## src/rtl/encrypt_pipe_shift_rot.sv

```systemverilog
// Second stage of the encrypt shift pipe: rotates a one-hot letter index by the
// active key (mod 26), re-encodes it as ASCII and cycles the key k1->k2->k3.
module encrypt_pipe_shift_rot #(
    parameter int NUM_LETTERS = 26,
    parameter int ROT_W       = 3
) (
    input  logic             clk,
    input  logic             rst,
    input  logic             en,
    input  logic [7:0]       k1,
    input  logic [7:0]       k2,
    input  logic [7:0]       k3,
    input  logic [ROT_W-1:0] rot_freq,
    input  logic             shift_en,
    input  logic             shift_amt,
    input  logic             mode,
    input  logic             is_alpha_upper_case,
    input  logic             is_alpha_low_case,
    input  logic [31:0]      extended_shift_data,
    output logic [7:0]       dout,
    output logic             en_out,
    output logic [1:0]       key_sel_out,
    output logic             onehot_err_out
);

    localparam int IDX_W = $clog2(NUM_LETTERS);
    localparam int SUM_W = IDX_W + 1;

    // Handshake: en is a valid-only strobe with no ready; every cycle with en=1
    // delivers one char, and en_out mirrors it exactly one cycle later.

    logic [NUM_LETTERS-1:0] w_letters;
    logic                   w_is_alpha;
    logic                   w_onehot;
    logic                   w_err;
    logic                   w_counted;
    logic [IDX_W-1:0]       w_idx;
    logic [7:0]             w_key_raw;
    logic [IDX_W-1:0]       w_key;
    logic [SUM_W-1:0]       w_addend;
    logic [SUM_W-1:0]       w_sum;
    logic [SUM_W-1:0]       w_rot;
    logic [7:0]             w_base;
    logic [7:0]             w_char;
    logic [1:0]             w_key_sel_next;
    logic                   w_unused;

    logic [7:0]             r_dout;
    logic                   r_en_out;
    logic [1:0]             r_key_sel_out;
    logic                   r_onehot_err;
    logic [1:0]             r_key_sel;
    logic [ROT_W-1:0]       r_rot_cnt;

    assign w_letters  = extended_shift_data[NUM_LETTERS-1:0];
    assign w_unused   = ^extended_shift_data[31:NUM_LETTERS];
    assign w_is_alpha = is_alpha_upper_case | is_alpha_low_case;
    assign w_onehot   = $onehot(w_letters);
    assign w_err      = w_is_alpha & ~w_onehot;
    assign w_counted  = en & mode & shift_en & w_is_alpha & w_onehot;

    always_comb begin
        w_idx = '0;
        for (int i = 0; i < NUM_LETTERS; i++) begin
            if (w_letters[i]) w_idx = IDX_W'(i);
        end
    end

    always_comb begin
        w_key_raw = k1;
        case (r_key_sel)
            2'd1:    w_key_raw = k2;
            2'd2:    w_key_raw = k3;
            default: w_key_raw = k1;
        endcase
    end

    assign w_key = IDX_W'(w_key_raw % 8'(NUM_LETTERS));

    // Backward shift adds (26 - key) so a single conditional subtract wraps both directions.
    assign w_addend = shift_amt ? (SUM_W'(NUM_LETTERS) - SUM_W'(w_key)) : SUM_W'(w_key);
    assign w_sum    = SUM_W'(w_idx) + w_addend;
    assign w_rot    = (w_sum >= SUM_W'(NUM_LETTERS)) ? (w_sum - SUM_W'(NUM_LETTERS)) : w_sum;
    assign w_base   = is_alpha_upper_case ? 8'd65 : 8'd97;
    assign w_char   = w_base + 8'(w_rot);

    assign w_key_sel_next = (r_key_sel == 2'd2) ? 2'd0 : (r_key_sel + 2'd1);

    always_ff @(posedge clk or negedge rst) begin
        if (!rst) begin
            r_dout        <= '0;
            r_en_out      <= 1'b0;
            r_key_sel_out <= '0;
            r_onehot_err  <= 1'b0;
            r_key_sel     <= '0;
            r_rot_cnt     <= '0;
        end else begin
            r_en_out <= en;
            if (en) begin
                r_dout        <= w_counted ? w_char : extended_shift_data[7:0];
                r_key_sel_out <= r_key_sel;
                r_onehot_err  <= w_err;
            end
            if (!mode) begin
                r_key_sel <= '0;
                r_rot_cnt <= '0;
            end else if (w_counted && (rot_freq != '0)) begin
                // >= so a shrunken rot_freq wraps on the next counted char.
                if (r_rot_cnt >= (rot_freq - ROT_W'(1))) begin
                    r_rot_cnt <= '0;
                    r_key_sel <= w_key_sel_next;
                end else begin
                    r_rot_cnt <= r_rot_cnt + ROT_W'(1);
                end
            end
        end
    end

    assign dout           = r_dout;
    assign en_out         = r_en_out;
    assign key_sel_out    = r_key_sel_out;
    assign onehot_err_out = r_onehot_err;

endmodule

```

## config.mk

```make
export PLATFORM = asap7
export DESIGN_NAME = encrypt_pipe_shift_rot
export DESIGN_NICKNAME = d
export VERILOG_FILES = /design/src/rtl/encrypt_pipe_shift_rot.sv
export SDC_FILE = /design/constraint.sdc
export NUM_CORES = 1
export LEC_CHECK = 0
export BUFFER_PORTS_ARGS = -buffer_cell BUFx2_ASAP7_75t_R
export CORE_UTILIZATION = 40
export CORNER = TC
export DETAILED_ROUTE_END_ITERATION = 10
export GPL_ROUTABILITY_DRIVEN = 0
export PLACE_DENSITY = 0.6
export SLEW_MARGIN = 20
export SYNTH_ARGS = -nofsm -noshare
export SYNTH_HDL_FRONTEND = slang
export SYNTH_SLANG_ARGS = --single-unit
```

## constraint.sdc

```tcl
# times in ps, capacitances in fF
create_clock -name clk -period 1230 [get_ports clk]
set_input_delay 246 -clock clk [delete_from_list [all_inputs] [get_ports clk]]
set_output_delay 246 -clock clk [all_outputs]
set_load 2 [all_outputs]
```

## asap7_excerpts/config.mk

```make
# Excerpt of asap7/config.mk
# The design's config.mk overrides what is set with ?=.
export DONT_USE_CELLS          = *x1p*_ASAP7* *xp*_ASAP7*
export DONT_USE_CELLS          += SDF* ICG*
export IO_PLACER_H             ?= M4
export IO_PLACER_V             ?= M5
export PLACE_DENSITY ?= 0.60
export MIN_ROUTING_LAYER       ?= M2
export MIN_CLK_ROUTING_LAYER   ?= M4
export MAX_ROUTING_LAYER       ?= M7
```

## asap7_excerpts/tech.lef

```lef
# Excerpt of asap7/lef/asap7_tech_1x_201209.lef
LAYER M2
  TYPE ROUTING ;
  DIRECTION HORIZONTAL ;
  WIDTH 0.018 ;
  PITCH 0.045 0.036 ;
END M2
LAYER M3
  TYPE ROUTING ;
  DIRECTION VERTICAL ;
  PITCH 0.036 ;
  WIDTH 0.018 ;
END M3
LAYER M4
  TYPE ROUTING ;
  DIRECTION HORIZONTAL ;
  PITCH 0.048 ;
  WIDTH 0.024 ;
END M4
LAYER M5
  TYPE ROUTING ;
  DIRECTION VERTICAL ;
  PITCH 0.048 ;
  WIDTH 0.024 ;
END M5
LAYER M6
  TYPE ROUTING ;
  DIRECTION HORIZONTAL ;
  PITCH 0.064 ;
  WIDTH 0.032 ;
END M6
LAYER M7
  TYPE ROUTING ;
  DIRECTION VERTICAL ;
  PITCH 0.064 ;
  WIDTH 0.032 ;
  TYPE ROUTING ;
  DIRECTION VERTICAL ;
END M7
# Excerpt of asap7/lef/asap7sc7p5t_28_R_1x_220121a.lef
SITE asap7sc7p5t
  CLASS CORE ;
  SIZE 0.054 BY 0.270 ;
END asap7sc7p5t
```

## asap7_excerpts/setRC.tcl

```tcl
# Excerpt of asap7/setRC.tcl
# kohm/um and fF/um, for estimates until the routed wires are extracted.
set_layer_rc -layer M2 -resistance 4.62311E-02 -capacitance 1.84542E-01
set_layer_rc -layer M3 -resistance 3.63251E-02 -capacitance 1.53955E-01
set_layer_rc -layer M4 -resistance 2.03083E-02 -capacitance 1.89434E-01
set_layer_rc -layer M5 -resistance 1.93005E-02 -capacitance 1.71593E-01
set_layer_rc -layer M6 -resistance 1.18619E-02 -capacitance 1.76146E-01
set_layer_rc -layer M7 -resistance 1.25311E-02 -capacitance 1.47030E-01
set_wire_rc -signal -resistance 3.23151E-02 -capacitance 1.73323E-01
set_wire_rc -clock -resistance 5.13971E-02 -capacitance 1.44549E-01
```

## asap7_excerpts/cells.lib

```liberty
/* Excerpt of the cell library that the flow read, with its values unchanged. Cells: for some kinds
   of gate, the type with the most instances after synthesis of run 1. It also covers part of the
   worst setup path after synthesis of run 1. Delay tables are given for some arcs of that path, cut
   to the rows and columns near its slews and loads. Of an arc's conditions, only those that set its
   delay on the path are kept. Units and nominal conditions, the same in each file, are given once.
   Everything else is left out. */
/* asap7/lib/NLDM/asap7sc7p5t_AO_RVT_TT_nldm_211120.lib.gz */
library (asap7sc7p5t_AO_RVT_TT_nldm_211120) {
  delay_model : table_lookup;
  capacitive_load_unit (1,ff);
  leakage_power_unit : "1pW";
  time_unit : "1ps";
  voltage_unit : "1V";
  nom_temperature : 25;
  nom_voltage : 0.7;
  operating_conditions (PVT_0P7V_25C) {
    process : 1;
    temperature : 25;
    voltage : 0.7;
  }
  lu_table_template (delay_template_7x7_x1) {
    variable_1 : input_net_transition;
    variable_2 : total_output_net_capacitance;
  }
  cell (AO21x1_ASAP7_75t_R) {
    area : 0.08748;
    leakage_power () {
      value : 121.333;
    }
    pin (Y) {
      direction : output;
      function : "(A1 * A2) + (B)";
    }
    pin (A1) {
      direction : input;
      capacitance : 0.556025;
    }
    pin (A2) {
      direction : input;
      capacitance : 0.57002;
    }
    pin (B) {
      direction : input;
      capacitance : 0.570737;
    }
  }
  cell (AOI21x1_ASAP7_75t_R) {
    area : 0.11664;
    pin (Y) {
      direction : output;
      function : "(!A1 * !B) + (!A2 * !B)";
      timing () {
        related_pin : "A1";
        timing_sense : negative_unate;
        timing_type : combinational;
        cell_fall (delay_template_7x7_x1) {
          index_1 ("20, 40, 80");
          index_2 ("2.88, 5.76");
          values ( \
            "19.2206, 27.3657", \
            "25.0564, 34.2292", \
            "32.6864, 45.0458" \
          );
        }
      }
    }
    pin (A1) {
      direction : input;
      capacitance : 1.11252;
    }
    pin (A2) {
      direction : input;
      capacitance : 0.963289;
    }
    pin (B) {
      direction : input;
      capacitance : 1.13437;
    }
  }
}
/* asap7/lib/NLDM/asap7sc7p5t_INVBUF_RVT_TT_nldm_220122.lib.gz */
library (asap7sc7p5t_INVBUF_RVT_TT_nldm_211120) {
  lu_table_template (delay_template_7x7_x1) {
    variable_1 : input_net_transition;
    variable_2 : total_output_net_capacitance;
  }
  cell (INVx1_ASAP7_75t_R) {
    area : 0.04374;
    leakage_power () {
      value : 51.1588;
    }
    pin (Y) {
      direction : output;
      function : "!A";
      timing () {
        related_pin : "A";
        timing_sense : negative_unate;
        timing_type : combinational;
        cell_rise (delay_template_7x7_x1) {
          index_1 ("10, 20, 40");
          index_2 ("1.44, 2.88");
          values ( \
            "11.6159, 17.3129", \
            "15.2686, 21.1646", \
            "20.6986, 28.2361" \
          );
        }
      }
    }
    pin (A) {
      direction : input;
      capacitance : 0.619928;
    }
  }
}
/* asap7/lib/NLDM/asap7sc7p5t_SIMPLE_RVT_TT_nldm_211120.lib.gz */
library (asap7sc7p5t_SIMPLE_RVT_TT_nldm_211120) {
  lu_table_template (delay_template_7x7_x1) {
    variable_1 : input_net_transition;
    variable_2 : total_output_net_capacitance;
  }
  cell (AND4x1_ASAP7_75t_R) {
    area : 0.10206;
    pin (Y) {
      direction : output;
      function : "(A * B * C * D)";
      timing () {
        related_pin : "D";
        timing_sense : positive_unate;
        timing_type : combinational;
        cell_rise (delay_template_7x7_x1) {
          index_1 ("20, 40, 80");
          index_2 ("0.72, 1.44");
          values ( \
            "32.0554, 36.2086", \
            "34.6562, 38.8643", \
            "38.5655, 42.8539" \
          );
        }
      }
    }
    pin (A) {
      direction : input;
      capacitance : 0.59462;
    }
    pin (B) {
      direction : input;
      capacitance : 0.552521;
    }
    pin (C) {
      direction : input;
      capacitance : 0.549304;
    }
    pin (D) {
      direction : input;
      capacitance : 0.567779;
    }
  }
  cell (FAx1_ASAP7_75t_R) {
    area : 0.20412;
    leakage_power () {
      value : 212.189;
    }
    pin (CON) {
      direction : output;
      function : "(!A * !B) + (!A * !CI) + (!B * !CI)";
      timing () {
        related_pin : "B";
        timing_sense : negative_unate;
        timing_type : combinational;
        when : "(!A * CI)";
        cell_rise (delay_template_7x7_x1) {
          index_1 ("20, 40");
          index_2 ("0.72, 1.44, 2.88");
          values ( \
            "25.1712, 31.0582, 42.4856", \
            "31.3969, 37.3889, 48.8179" \
          );
        }
      }
    }
    pin (SN) {
      direction : output;
      function : "(A * B * !CI) + (A * !B * CI) + (!A * B * CI) + (!A * !B * !CI)";
    }
    pin (A) {
      direction : input;
      capacitance : 1.82696;
    }
    pin (B) {
      direction : input;
      capacitance : 1.99671;
    }
    pin (CI) {
      direction : input;
      capacitance : 1.49446;
    }
  }
  cell (NAND2x1_ASAP7_75t_R) {
    area : 0.08748;
    leakage_power () {
      value : 91.2355;
    }
    pin (Y) {
      direction : output;
      function : "(!A) + (!B)";
      timing () {
        related_pin : "A";
        timing_sense : negative_unate;
        timing_type : combinational;
        cell_rise (delay_template_7x7_x1) {
          index_1 ("40, 80");
          index_2 ("1.44, 2.88, 5.76");
          values ( \
            "25.3203, 32.1452, 43.7216", \
            "34.8475, 43.9521, 58.3469" \
          );
        }
      }
    }
    pin (A) {
      direction : input;
      capacitance : 0.990183;
    }
    pin (B) {
      direction : input;
      capacitance : 0.990331;
    }
  }
}
```

# Use of the excerpt's cells after synthesis of run 1
# synth_cell_usage
cell	count	total_area_um2
INVx1	73	3.193
AO21x1	33	2.887
NAND2x1	24	2.100
FAx1	22	4.491
AOI21x1	11	1.283
AND4x1	7	0.714
types not in the excerpt (35)	211	29.670
all cells	381	44.338

# Slew, load and delay along the worst setup path after synthesis of run 1
# No wires, ideal clock.
# synth_launch
kind	input port to flip-flop
input_arrival_ps	246.0
# synth_path_arcs
cell	arc	edges	in_slew_ps	load_fF	arc_delay_ps	out_arrival_ps
INVx1	A -> Y	rise -> fall	0.0	2.94	11.5	257.5
FAx1	B -> CON	fall -> rise	21.1	1.45	31.5	289.0
FAx1	CON -> SN	rise -> fall	45.9	0.62	18.4	307.4
INVx1	A -> Y	fall -> rise	25.7	1.49	17.0	324.4
FAx1	CI -> CON	rise -> fall	19.8	1.12	21.2	345.7
FAx1	CON -> SN	fall -> rise	38.9	0.62	20.7	366.3
INVx1	A -> Y	rise -> fall	36.4	2.00	19.5	385.8
FAx1	B -> CON	fall -> rise	21.8	1.82	34.7	420.5
FAx1	CON -> SN	rise -> fall	57.0	0.62	19.9	440.4
INVx1	A -> Y	fall -> rise	32.0	2.00	21.2	461.5
FAx1	B -> SN	rise -> fall	25.4	1.49	57.7	519.3
FAx1	CI -> CON	fall -> rise	39.9	2.49	43.8	563.1
FAx1	CON -> SN	rise -> fall	65.4	1.49	28.2	591.3
FAx1	CI -> SN	fall -> fall	45.7	1.93	72.0	663.3
NAND2x1	A -> Y	fall -> rise	53.1	1.49	28.7	692.0
FAx1	CI -> SN	rise -> fall	30.1	0.52	40.2	732.3
OR5x1	A -> Y	fall -> fall	24.6	1.13	43.5	775.8
AOI21x1	B -> Y	fall -> rise	19.4	1.45	17.7	793.5
AND5x1	D -> Y	rise -> rise	21.6	2.81	51.2	844.7
AOI21x1	A1 -> Y	rise -> fall	34.3	3.21	24.4	869.1
AOI21x1	B -> Y	fall -> rise	29.9	5.14	35.7	904.8
AND4x1	D -> Y	rise -> rise	52.8	0.62	35.3	940.1
INVx1	A -> Y	rise -> fall	14.4	1.25	10.8	951.0
OAI21x1	B -> Y	fall -> rise	12.1	0.56	7.7	958.7
# synth_path_end
arrival_time_ps	958.7
required_ps	1202.6
slack_ps	243.9

==> impl_results.md, run 1 <==
* Slew HR at 40.40%
* M4 routed WL at 63 µm
* Drt wl/cell at 1.672 µm
* HP Class: flop to flop
* Worst R2R Setup Slack at 301 ps
* Die X at approximately 13 µm
* Status: finished clean
* Die H at 12.53 µm
* Final worst-path cycle share at 83.88%
* Count of different cell masters after synthesis at 41
* Tot GR Track Use at 7.108%
* Highest metal used: M5
* Synthesized flop and latch total at 17
* Initial Utilization at roughly two fifths
* Area Growth Syn to Fin at 17.00%
* Top_reg_cell synth: DFFASRHQNx1
* Leakage at around 0.033 µW
* Fin nets at between 500 and 600
* Largest net degree at the start of global routing at 31
* Worst slew pin tran at 190.7 ps
* Required time of the worst setup path at 1270 ps
* M2 WL at 367 µm
* Final ANT Viol Nets at 0
* Clock Skew at between 2 and 2.5 ps
* Drt pass-1 iters at 3
* Diode count at 0
* Top cell type's share of synthesized area at between 10% and 20%
* Via density at 6.720
* RSZ-0062 raised after global routing: no
* Post-CTS setup buffer count at 0
* Placed cell area at 51.58 µm²
* Layout cell share with drive strength beyond 1 at 36.21%
* M3 wire len at between 400 and 500 µm
* Post-cts repair resize count at 0
* Vias in the first global route at 3497
* Final WL at 903 µm
* Slew Viols, Final at 0
* Critical path class: input port to flop
* CTS tree: done
* CTS clock-pin slew for the worst setup and hold paths at 28 ps
* Post-synth top cells: 73 x INVx1, 33 x AO21x1, 24 x NAND2x1
* Critical Path Start Type: input port
* Max FO, Critical Path at 12
* Synth Area per Inst at 0.1164 µm²
* Final Hold Fails at 0
* Die area at 157.0 µm²
* Vias post-DR at 3629
* CORE AREA at 107.5 µm²
* Final setup fails at 0
* Cell taking the most area after synthesis: DFFASRHQNx1
* CTS Sinks at 17
* Clock root buffer master: BUFx2
* P per Cell Area at 5865 mW/mm²
* Max-cap violations at 0
* YS warnings at 1
* Num CTS Buffers at 3
* Setup crit end kind: flop
* Tmin final at approximately 1000 ps
* Fmax at 969.2 MHz
* Clk buf depth at 2
* Ranking of synthesized cells by area: DFFASRHQNx1 15%, FAx1 10%, INVx1 7.2%, AO21x1 6.5%, AO211x2 4.7%
* WP data arrival at roughly 1100 ps
* Number of buffers added on ports at 72
* Register area share after synthesis at 14.53%
* DR DRC count at 0
* H-tree depth at 1
* Most frequent cell after synthesis: INVx1
* First-pass GRT wire length at 1.498 mm
* Remaining global-route overflow at 0
* Rows at 38
* Final Instance Area at 51.88 µm²
* I/O pin count at 79
* Cells after Synth at between 300 and 400
* Dpl hpwl at just under 800 µm
* Post-CTS Hold Buffers at 0
* Post-Route Setup TNS at 0 ps
* Worst-Skew Late Latency at 44 ps
* Ys async rst share at 100.0%
* Mapped Area at 44.34 µm²
* Maximum vdd ir drop at 0.002551 V
* Initial DRC Count at 67
path summary, 6_finish.rpt:
kind	start	endpoint	cells after the start
worst max-delay path	extended_shift_data[13]	dout[3]	19
worst min-delay path	r_rot_cnt[2]	r_rot_cnt[2]	1
worst max register to register	r_key_sel[1]	dout[4]	23
worst min register to register	r_rot_cnt[2]	r_rot_cnt[2]	1
max in group asynchronous	rst	r_rot_cnt[1]	1
min in group asynchronous	rst	dout[7]	1
cell families after synthesis:
family	count (synthesis)	synth area share (%)
AOI/OAI and AO/OA	125	36.14
and+or+nand+nor	117	24.30
buffers and inverters	85	9.865
adders and majority gates	24	10.72
DFF	17	14.53
xor gates and xnor gates	12	4.341
other	1	0.09865
metal layers:
layer / global-route usage [%] / vias up
M6: 0 / 0
M1: - / 1428
M2: 16.97 / 2001
M3: 14.42 / 157
M4: 1.224 / 43
M7: 0 / -
M5: 1.939 / 0
metrics by stage:
step / hold WS [ps] / instances / power (µW) / utilization [%] / worst slack [ps]
floorplan: 55.10 / 397 / 272.8 / - / 243.9
global placement: 57.24 / 536 / 293.7 / 47.99 / 165.1
detailed placement: 58.61 / 536 / 296.9 / 47.99 / 149.9
CTS: 57.27 / 540 / 305.4 / 48.26 / 197.6
global route: 57.97 / 540 / 319.1 / 48.26 / 167.0
finish: 57.00 / 540 / 304.2 / 48.26 / 198.2
where the power goes:
part / internal, µW / switching, µW
clock: 3.32 / 4.95
combinational: 128 / 151
sequential: 15.2 / 2.08
layout make-up:
| class | instances | area, µm² |
|---|---|---|
| inverters | 74 | 3.281 |
| fillers | 598 | 55.61 |
| well taps | 76 | 2.216 |
| tie cells | 17 | 0.7436 |
| flip-flops and latches | 17 | 6.444 |
| repair buffers | 74 | 5.424 |
| clock buffers | 4 | 0.2916 |
| multi-input cells | 278 | 33.48 |
cells in the final DEF (no fill, tap or decap), types with 13 or more instances in the layout:
cell type	instances
NAND2x1	24
TIEHIx1	17
AND2x2	20
AO21x1	33
FAx1	22
NOR2x1	16
DFFASRHQNx1	17
OA21x2	14
OA211x2	17
OR3x1	13
BUFx2	76
INVx1	73
flip-flops by register name, summed over array words and instances (netlist names):
name	cells
dout	8
r_rot_cnt	3
en_out	1
onehot_err_out	1
r_key_sel	2
key_sel_out	2
critical path, stage by stage:
cell     delay [ps]
BUFx2            21
INVx1            17
FAx1             68
FAx1             77
FAx1             67
INVx1            22
FAx1             60
FAx1             80
FAx1             79
NAND2x1          33
FAx1             43
OR5x1            45
AOI21x1          20
AND5x1           48
BUFx3            33
AND3x1           29
INVx1             8
OR4x1            37
OA211x2          35
Power figures use the tool's default switching activity.
==> run 2: changes to the inputs <==
- ABC_AREA: default -> 1
- PLACE_DENSITY: 0.6 -> 0.61
- clock period: 1230 -> 1076 ps (I/O delays scaled with it)
==> run 2 against run 1 <==
Via count is 12% lower. Non-clock buffer count is 2 lower. Synthesized cell count is 0.52% higher. Clock-buffer cell count is 1 lower. Utilization is 0.76 points higher. Final cell count is 0.74% higher. Sequential cell count stayed put. Routed wire length is 12% lower. First-iteration DRC count is 67% lower.
==> impl_results.md, run 2 <==
* Clock Skew at 4.292 ps (+1.807 ps)
* Simple-gate share of the synthesized area at 29.85% (+5.6 points)
* Clk buf depth at 2 (unchanged)
* Post-cts repair resize count at 0 (unchanged)
* Status: finished clean
* Synth Area per Inst at 0.1102 µm² (-5.3%)
* Post-Route Setup TNS at 0 ps (unchanged)
* YS warnings at 1 (unchanged)
* Crit path launch: extended_shift_data[13]
* Required time of the worst setup path at 1107 ps (-163 ps)
* Tot GR Track Use at 6.586% (-0.52 points)
* Clock root buffer master: BUFx2
* Most frequent cell after synthesis: INVx1
* H-tree depth at 1 (unchanged)
* # placed instances at 540 (+0.75%)
* CP Buf/Inv Count at 5 (unchanged)
* Cells after Synth at 383 (+0.52%)
* Ranking of synthesized cells by area: DFFASRHQNx1 15%, FAx1 11%, INVx1 9.4%, NOR2x1 7.7%, AOI21x1 6.9%
* Final WL at 796 µm (-12%)
* Remaining global-route overflow at 0 (unchanged)
* Area Growth Syn to Fin at 18.45%
* Die H at 12.27 µm (-2.1%)
* CORE AREA at 102.0 µm² (-5.1%)
* Final Util at 49.02% (+0.76 points)
* Final Hold Fails at 0 (unchanged)
* Mapped Area at 42.20 µm² (-4.8%)
* Delay-heaviest family, CP: adder cells
* GR Layer Usage M4 at 2.260% (+1.0 points)
* Final ANT Viol Nets at 0 (unchanged)
* Critical path class: input port to flop
* CTS Sinks at 17 (unchanged)
* Fmax at 1042 MHz
* Worst slew pin tran at 118.5 ps (-72.23 ps)
* Fillers at 593 (-0.84%)
* Adder-Cell Fraction of Synth Area at 10.64% (-0.077 points)
* HP Class: flop to flop
* Hold Startpoint: dout[5]
* Commonest non-fill, non-tap cells in the layout: 91 x INVx1, 75 x BUFx2, 37 x NOR2x1
* Initial DRC Count at 22 (-67%)
* Most Crowded Layer GR: M2
* Crit path largest cell delay at 73 ps (-7 ps)
* Tmin final at 959.6 ps
* Critical Path Start Type: input port
* Layout cell share with drive strength beyond 1 at 29.15% (-7.1 points)
* RSZ-0062 raised after global routing: no
* Vias post-DR at 3180 (-12%)
* Slew HR at 62.98% (+23 points)
* Die area at 150.6 µm² (-4.1%)
* Reg-to-reg startpoint: r_key_sel[0]
* Synthesized flop and latch total at 17 (unchanged)
* Crit-path cells: BUFx2, INVx1, FAx1, FAx1, FAx1, INVx1, FAx1, FAx1, FAx1, AND2x2, INVx1, FAx1, OR5x1, OR4x1, INVx1, AND2x2, AO21x1, AND2x2, AND4x1, AO21x1
* Final Instance Area at 49.98 µm² (-3.7%)
* Number of buffers added on ports at 72 (unchanged)
* DR DRC count at 0 (unchanged)
* Drt pass-1 iters at 4 (+1)
* Die X at 12.27 µm (-2.1%)
* Drt wl/cell at 1.463 µm (-12%)
* Setup crit end kind: flop
* Final Instance Count excl. Fillers at 544 (+0.74%)
* Fin nets at 560 (+1.1%)
* M3 usage at 13.93% (-0.49 points)
* CP max stage cell: FAx1
* Via density at 5.846 (-13%)
* Max FFs per register at 8 (unchanged)
* Post-synthesis xor/xnor area fraction at 5.771% (+1.4 points)
* I/O pin count at 79 (unchanged)
* Worst-Skew Late Latency at 47 ps (+3 ps)
* Top_reg_cell synth: DFFASRHQNx1
* CTS clock-pin slew for the worst setup and hold paths at 34 ps (+6 ps)
* Vias in the first global route at 3266 (-6.6%)
* Final worst-path cycle share at 89.18%
* M2 Track Usage GR at 14.46% (-2.5 points)
* Post-CTS setup buffer count at 0 (unchanged)
* Placed cell area at 49.67 µm² (-3.7%)
* Ys async rst share at 100.0% (unchanged)
* Cell mode on critical path: FAx1
* Dpl hpwl at 725.2 µm (-7.4%)
* Max-cap violations at 0 (unchanged)
* Top cell type's share of synthesized area at 15.27% (+0.74 points)
* Post-CTS Hold Buffers at 0 (unchanged)
* Leading cell type in the layout, fill and taps excluded: INVx1
* Complex-gate fraction of the synthesized area at 26.02% (-10 points)
* CTS tree: done
* Main combinational cell family by area after synthesis: simple AND/OR/NAND/NOR gates
* Register area share after synthesis at 15.27% (+0.74 points)
* Count of different cell masters after synthesis at 37 (-9.8%)
* Post-synth top cells: 91 x INVx1, 37 x NOR2x1, 29 x NAND2x1
* First-pass GRT wire length at 1.368 mm (-8.7%)
* Rows at 37 (-2.6%)
* WP data arrival at 990 ps (-81 ps)
* Initial Utilization at 41.38% (+0.13 points)
* Slew Viols, Final at 0 (unchanged)
* Num CTS Buffers at 3 (unchanged)
* Diode count at 0 (unchanged)
* Cell taking the most area after synthesis: DFFASRHQNx1
* Max FO, Critical Path at 6 (-6)
* Final setup fails at 0 (unchanged)
* Largest net degree at the start of global routing at 18 (-42%)
run 2: final timing paths:
kind / endpoint / slack (ps) / cells past startpoint
setup / recovery: r_key_sel[0] / 116 / 20
hold / removal: dout[5] / 56 / 1
setup reg to reg: dout[4] / 208 / 31
hold reg to reg: dout[5] / 56 / 1
max in group asynchronous: dout[1] / 883 / 1
min in group asynchronous: r_rot_cnt[0] / 171 / 1
run 2: final cells by class:
type                       count  area [µm²]  share of cell area (%)
tap                           74       2.158                   4.317
inverter                      99       4.578                   9.160
clock buffer                   3      0.2187                  0.4376
clock inverter                 1     0.08748                  0.1750
multi-input combinational    261       30.50                   61.03
tie                           17      0.7436                   1.488
sequential                    17       6.444                   12.89
timing repair buffer          72       5.249                   10.50
run 2: per-stage QoR:
| stage | setup WS (ps) | hold WS (ps) |
|---|---|---|
| 5_1_grt | 79.42 | 58.11 |
| 4_1_cts | 107.8 | 56.05 |
| 3_5_place_dp | 58.03 | 57.29 |
| 2_1_floorplan | 142.0 | 54.75 |
| 6_report | 116.4 | 55.84 |
| 3_3_place_gp | 58.79 | 56.21 |
run 2: layer usage:
metal,wire (µm),part of all wire [%],vias up
M1,-,-,1314
M2,292,37,1690
M3,392,49,144
M4,82,10,32
M5,29,3.6,0
M6,0,0,0
M7,0,0,-
run 2: logic make-up (layout without fill, tap and decap cells):
family,Yosys count,in the layout
flops,17,17
fa+ha+maj,22,22
compound gates,99,99
xor+xnor,15,15
other cells,1,17
simple gates,125,125
buf+inv,104,175
Power of run 2 is left out: the tool's default activity adds up to more than one toggle a clock period on the data nets, which glitch-free logic cannot reach.
==> run 3: changes to the inputs <==
- MAX_ROUTING_LAYER: default -> M5
==> run 3 against run 2 <==
Fmax shrank 0.50%. Clock skew shrank 0.28 ps. First-iteration DRC count grew 120%. Non-clock buffer count is the same. Final cell count is the same. Critical path type unchanged. Register-to-register slack is essentially flat. Utilization is the same. Largest cell class unchanged. Sequential cell count is the same. Die area is the same. Sequential share of layout area is the same.
==> impl_results.md, run 3 (synthesis results as in run 2) <==
* Status: finished clean
* Final WL at 798 µm (+0.25%)
* Die X at 12.27 µm (unchanged)
* Critical Path Start Type: input port
* DR DRC count at 0 (unchanged)
* Drt pass-1 iters at 3 (-1)
* Number of buffers added on ports at 72 (unchanged)
* Clk buf depth at 2 (unchanged)
* Diode count at 0 (unchanged)
* Max FFs per register at 8 (unchanged)
* Max-cap violations at 0 (unchanged)
* Tmin final at 964.4 ps (+4.839 ps)
* I/O pin count at 79 (unchanged)
* Critical path class: input port to flop
* Worst-Skew Late Latency at 47 ps (about the same)
* Fillers at 605 (+2.0%)
* # placed instances at 540 (unchanged)
* Setup crit end kind: flop
* Slew Viols, Final at 0 (unchanged)
* Layout cell share with drive strength beyond 1 at 29.15% (unchanged)
* CTS clock-pin slew for the worst setup and hold paths at 34 ps (about the same)
* Leading cell type in the layout, fill and taps excluded: INVx1
* First-pass GRT wire length at 1.383 mm (+1.1%)
* CTS Sinks at 17 (unchanged)
* WP data arrival at 995 ps (+5 ps)
* Initial Utilization at 41.38% (unchanged)
* Vias in the first global route at 3277 (+0.34%)
* RSZ-0062 raised after global routing: no
* Clock root buffer master: BUFx2
* Worst setup margin at 111.6 ps (-4.839 ps)
* Final worst-path cycle share at 89.63% (+0.45 points)
* Worst slew pin tran at 117.6 ps (-0.9129 ps)
* Fin nets at 560 (unchanged)
* M3 usage at 13.91% (-0.020 points)
* Remaining global-route overflow at 0 (unchanged)
* Final setup fails at 0 (unchanged)
* Vias post-DR at 3202 (+0.69%)
* Final ANT Viol Nets at 0 (unchanged)
* Drt wl/cell at 1.467 µm (+0.25%)
* Most Crowded Layer GR: M2
* HP Class: flop to flop
* Dpl hpwl at 726.5 µm (+0.18%)
* CORE AREA at 102.0 µm² (unchanged)
* Die H at 12.27 µm (unchanged)
* Crit path launch: extended_shift_data[13]
* CTS tree: done
* Worst R2R Setup Slack at 209 ps (about the same)
* M2 Track Usage GR at 15.65% (+1.2 points)
* Fmax at 1037 MHz (-0.50%)
* Initial DRC Count at 49 (+120%)
* Post-CTS setup buffer count at 0 (unchanged)
* Final Util at 49.02% (unchanged)
* Num CTS Buffers at 3 (unchanged)
* Slew HR at 63.26% (+0.29 points)
* Reg-to-reg startpoint: r_key_sel[0]
* Area Growth Syn to Fin at 18.45% (unchanged)
* Largest net degree at the start of global routing at 18 (unchanged)
* Required time of the worst setup path at 1107 ps (about the same)
* Final Hold Fails at 0 (unchanged)
* Post-cts repair resize count at 0 (unchanged)
* Final Instance Count excl. Fillers at 544 (unchanged)
* Post-placement worst setup slack at 60.39 ps (+2.360 ps)
* GR Layer Usage M4 at 1.648% (-0.61 points)
* Via density at 5.886 (+0.69%)
* Die area at 150.6 µm² (unchanged)
* Hold Startpoint: dout[1]
* Tot GR Track Use at 8.737% (+2.2 points)
* Max FO, Critical Path at 6 (unchanged)
* Clock Skew at 4.015 ps (-0.2769 ps)
* H-tree depth at 1 (unchanged)
* Post-Route Setup TNS at 0 ps (unchanged)
* Commonest non-fill, non-tap cells in the layout: 91 x INVx1, 75 x BUFx2, 37 x NOR2x1
* Post-CTS Hold Buffers at 0 (unchanged)
* Rows at 37 (unchanged)
==> run 3: cell counts in the layout (fill, tap and decap cells not counted) <==
No cell type changed its count.
==> run 3: critical path, stage by stage <==
cell    delay (ps)
BUFx2           19
INVx1           21
FAx1            63
FAx1            69
FAx1            65
INVx1           22
FAx1            62
FAx1            73
FAx1            67
AND2x2          35
INVx1           12
FAx1            38
OR5x1           42
OR4x1           40
INVx1           11
AND2x2          28
AO21x1          32
AND2x2          30
AND4x1          29
AO21x1          17
==> run 3: final timing paths <==
kind | end | cells after the start
max in group asynchronous | key_sel_out[1] | 1
setup reg to reg | dout[4] | 31
setup / recovery | r_key_sel[0] | 20
hold reg to reg | dout[1] | 1
min in group asynchronous | r_rot_cnt[0] | 1
hold / removal | dout[1] | 1
==> run 3: final cells by class <==
class	count	area [µm²]	share of cell area, %
Multi-Input combinational cell	261	30.50	61.03
Sequential cell	17	6.444	12.89
Timing Repair Buffer	72	5.249	10.50
Inverter	99	4.578	9.160
Tap cell	74	2.158	4.317
Tie cell	17	0.7436	1.488
Clock buffer	3	0.2187	0.4376
Clock inverter	1	0.08748	0.1750
==> run 3: layer usage <==
metal | up-vias | wire length [µm]
M7 | - | 0
M6 | 0 | 0
M5 | 0 | 33
M4 | 30 | 70
M3 | 168 | 384
M2 | 1686 | 310
M1 | 1318 | -
==> run 3: through the flow <==
step,cell area (µm²),hold slack (ps)
6_report,49.98,55.30
3_3_place_gp,49.67,56.21
3_5_place_dp,49.67,56.72
4_1_cts,49.98,55.34
2_1_floorplan,42.89,54.75
5_1_grt,49.98,56.29
Power of run 3 is left out for the same reason.
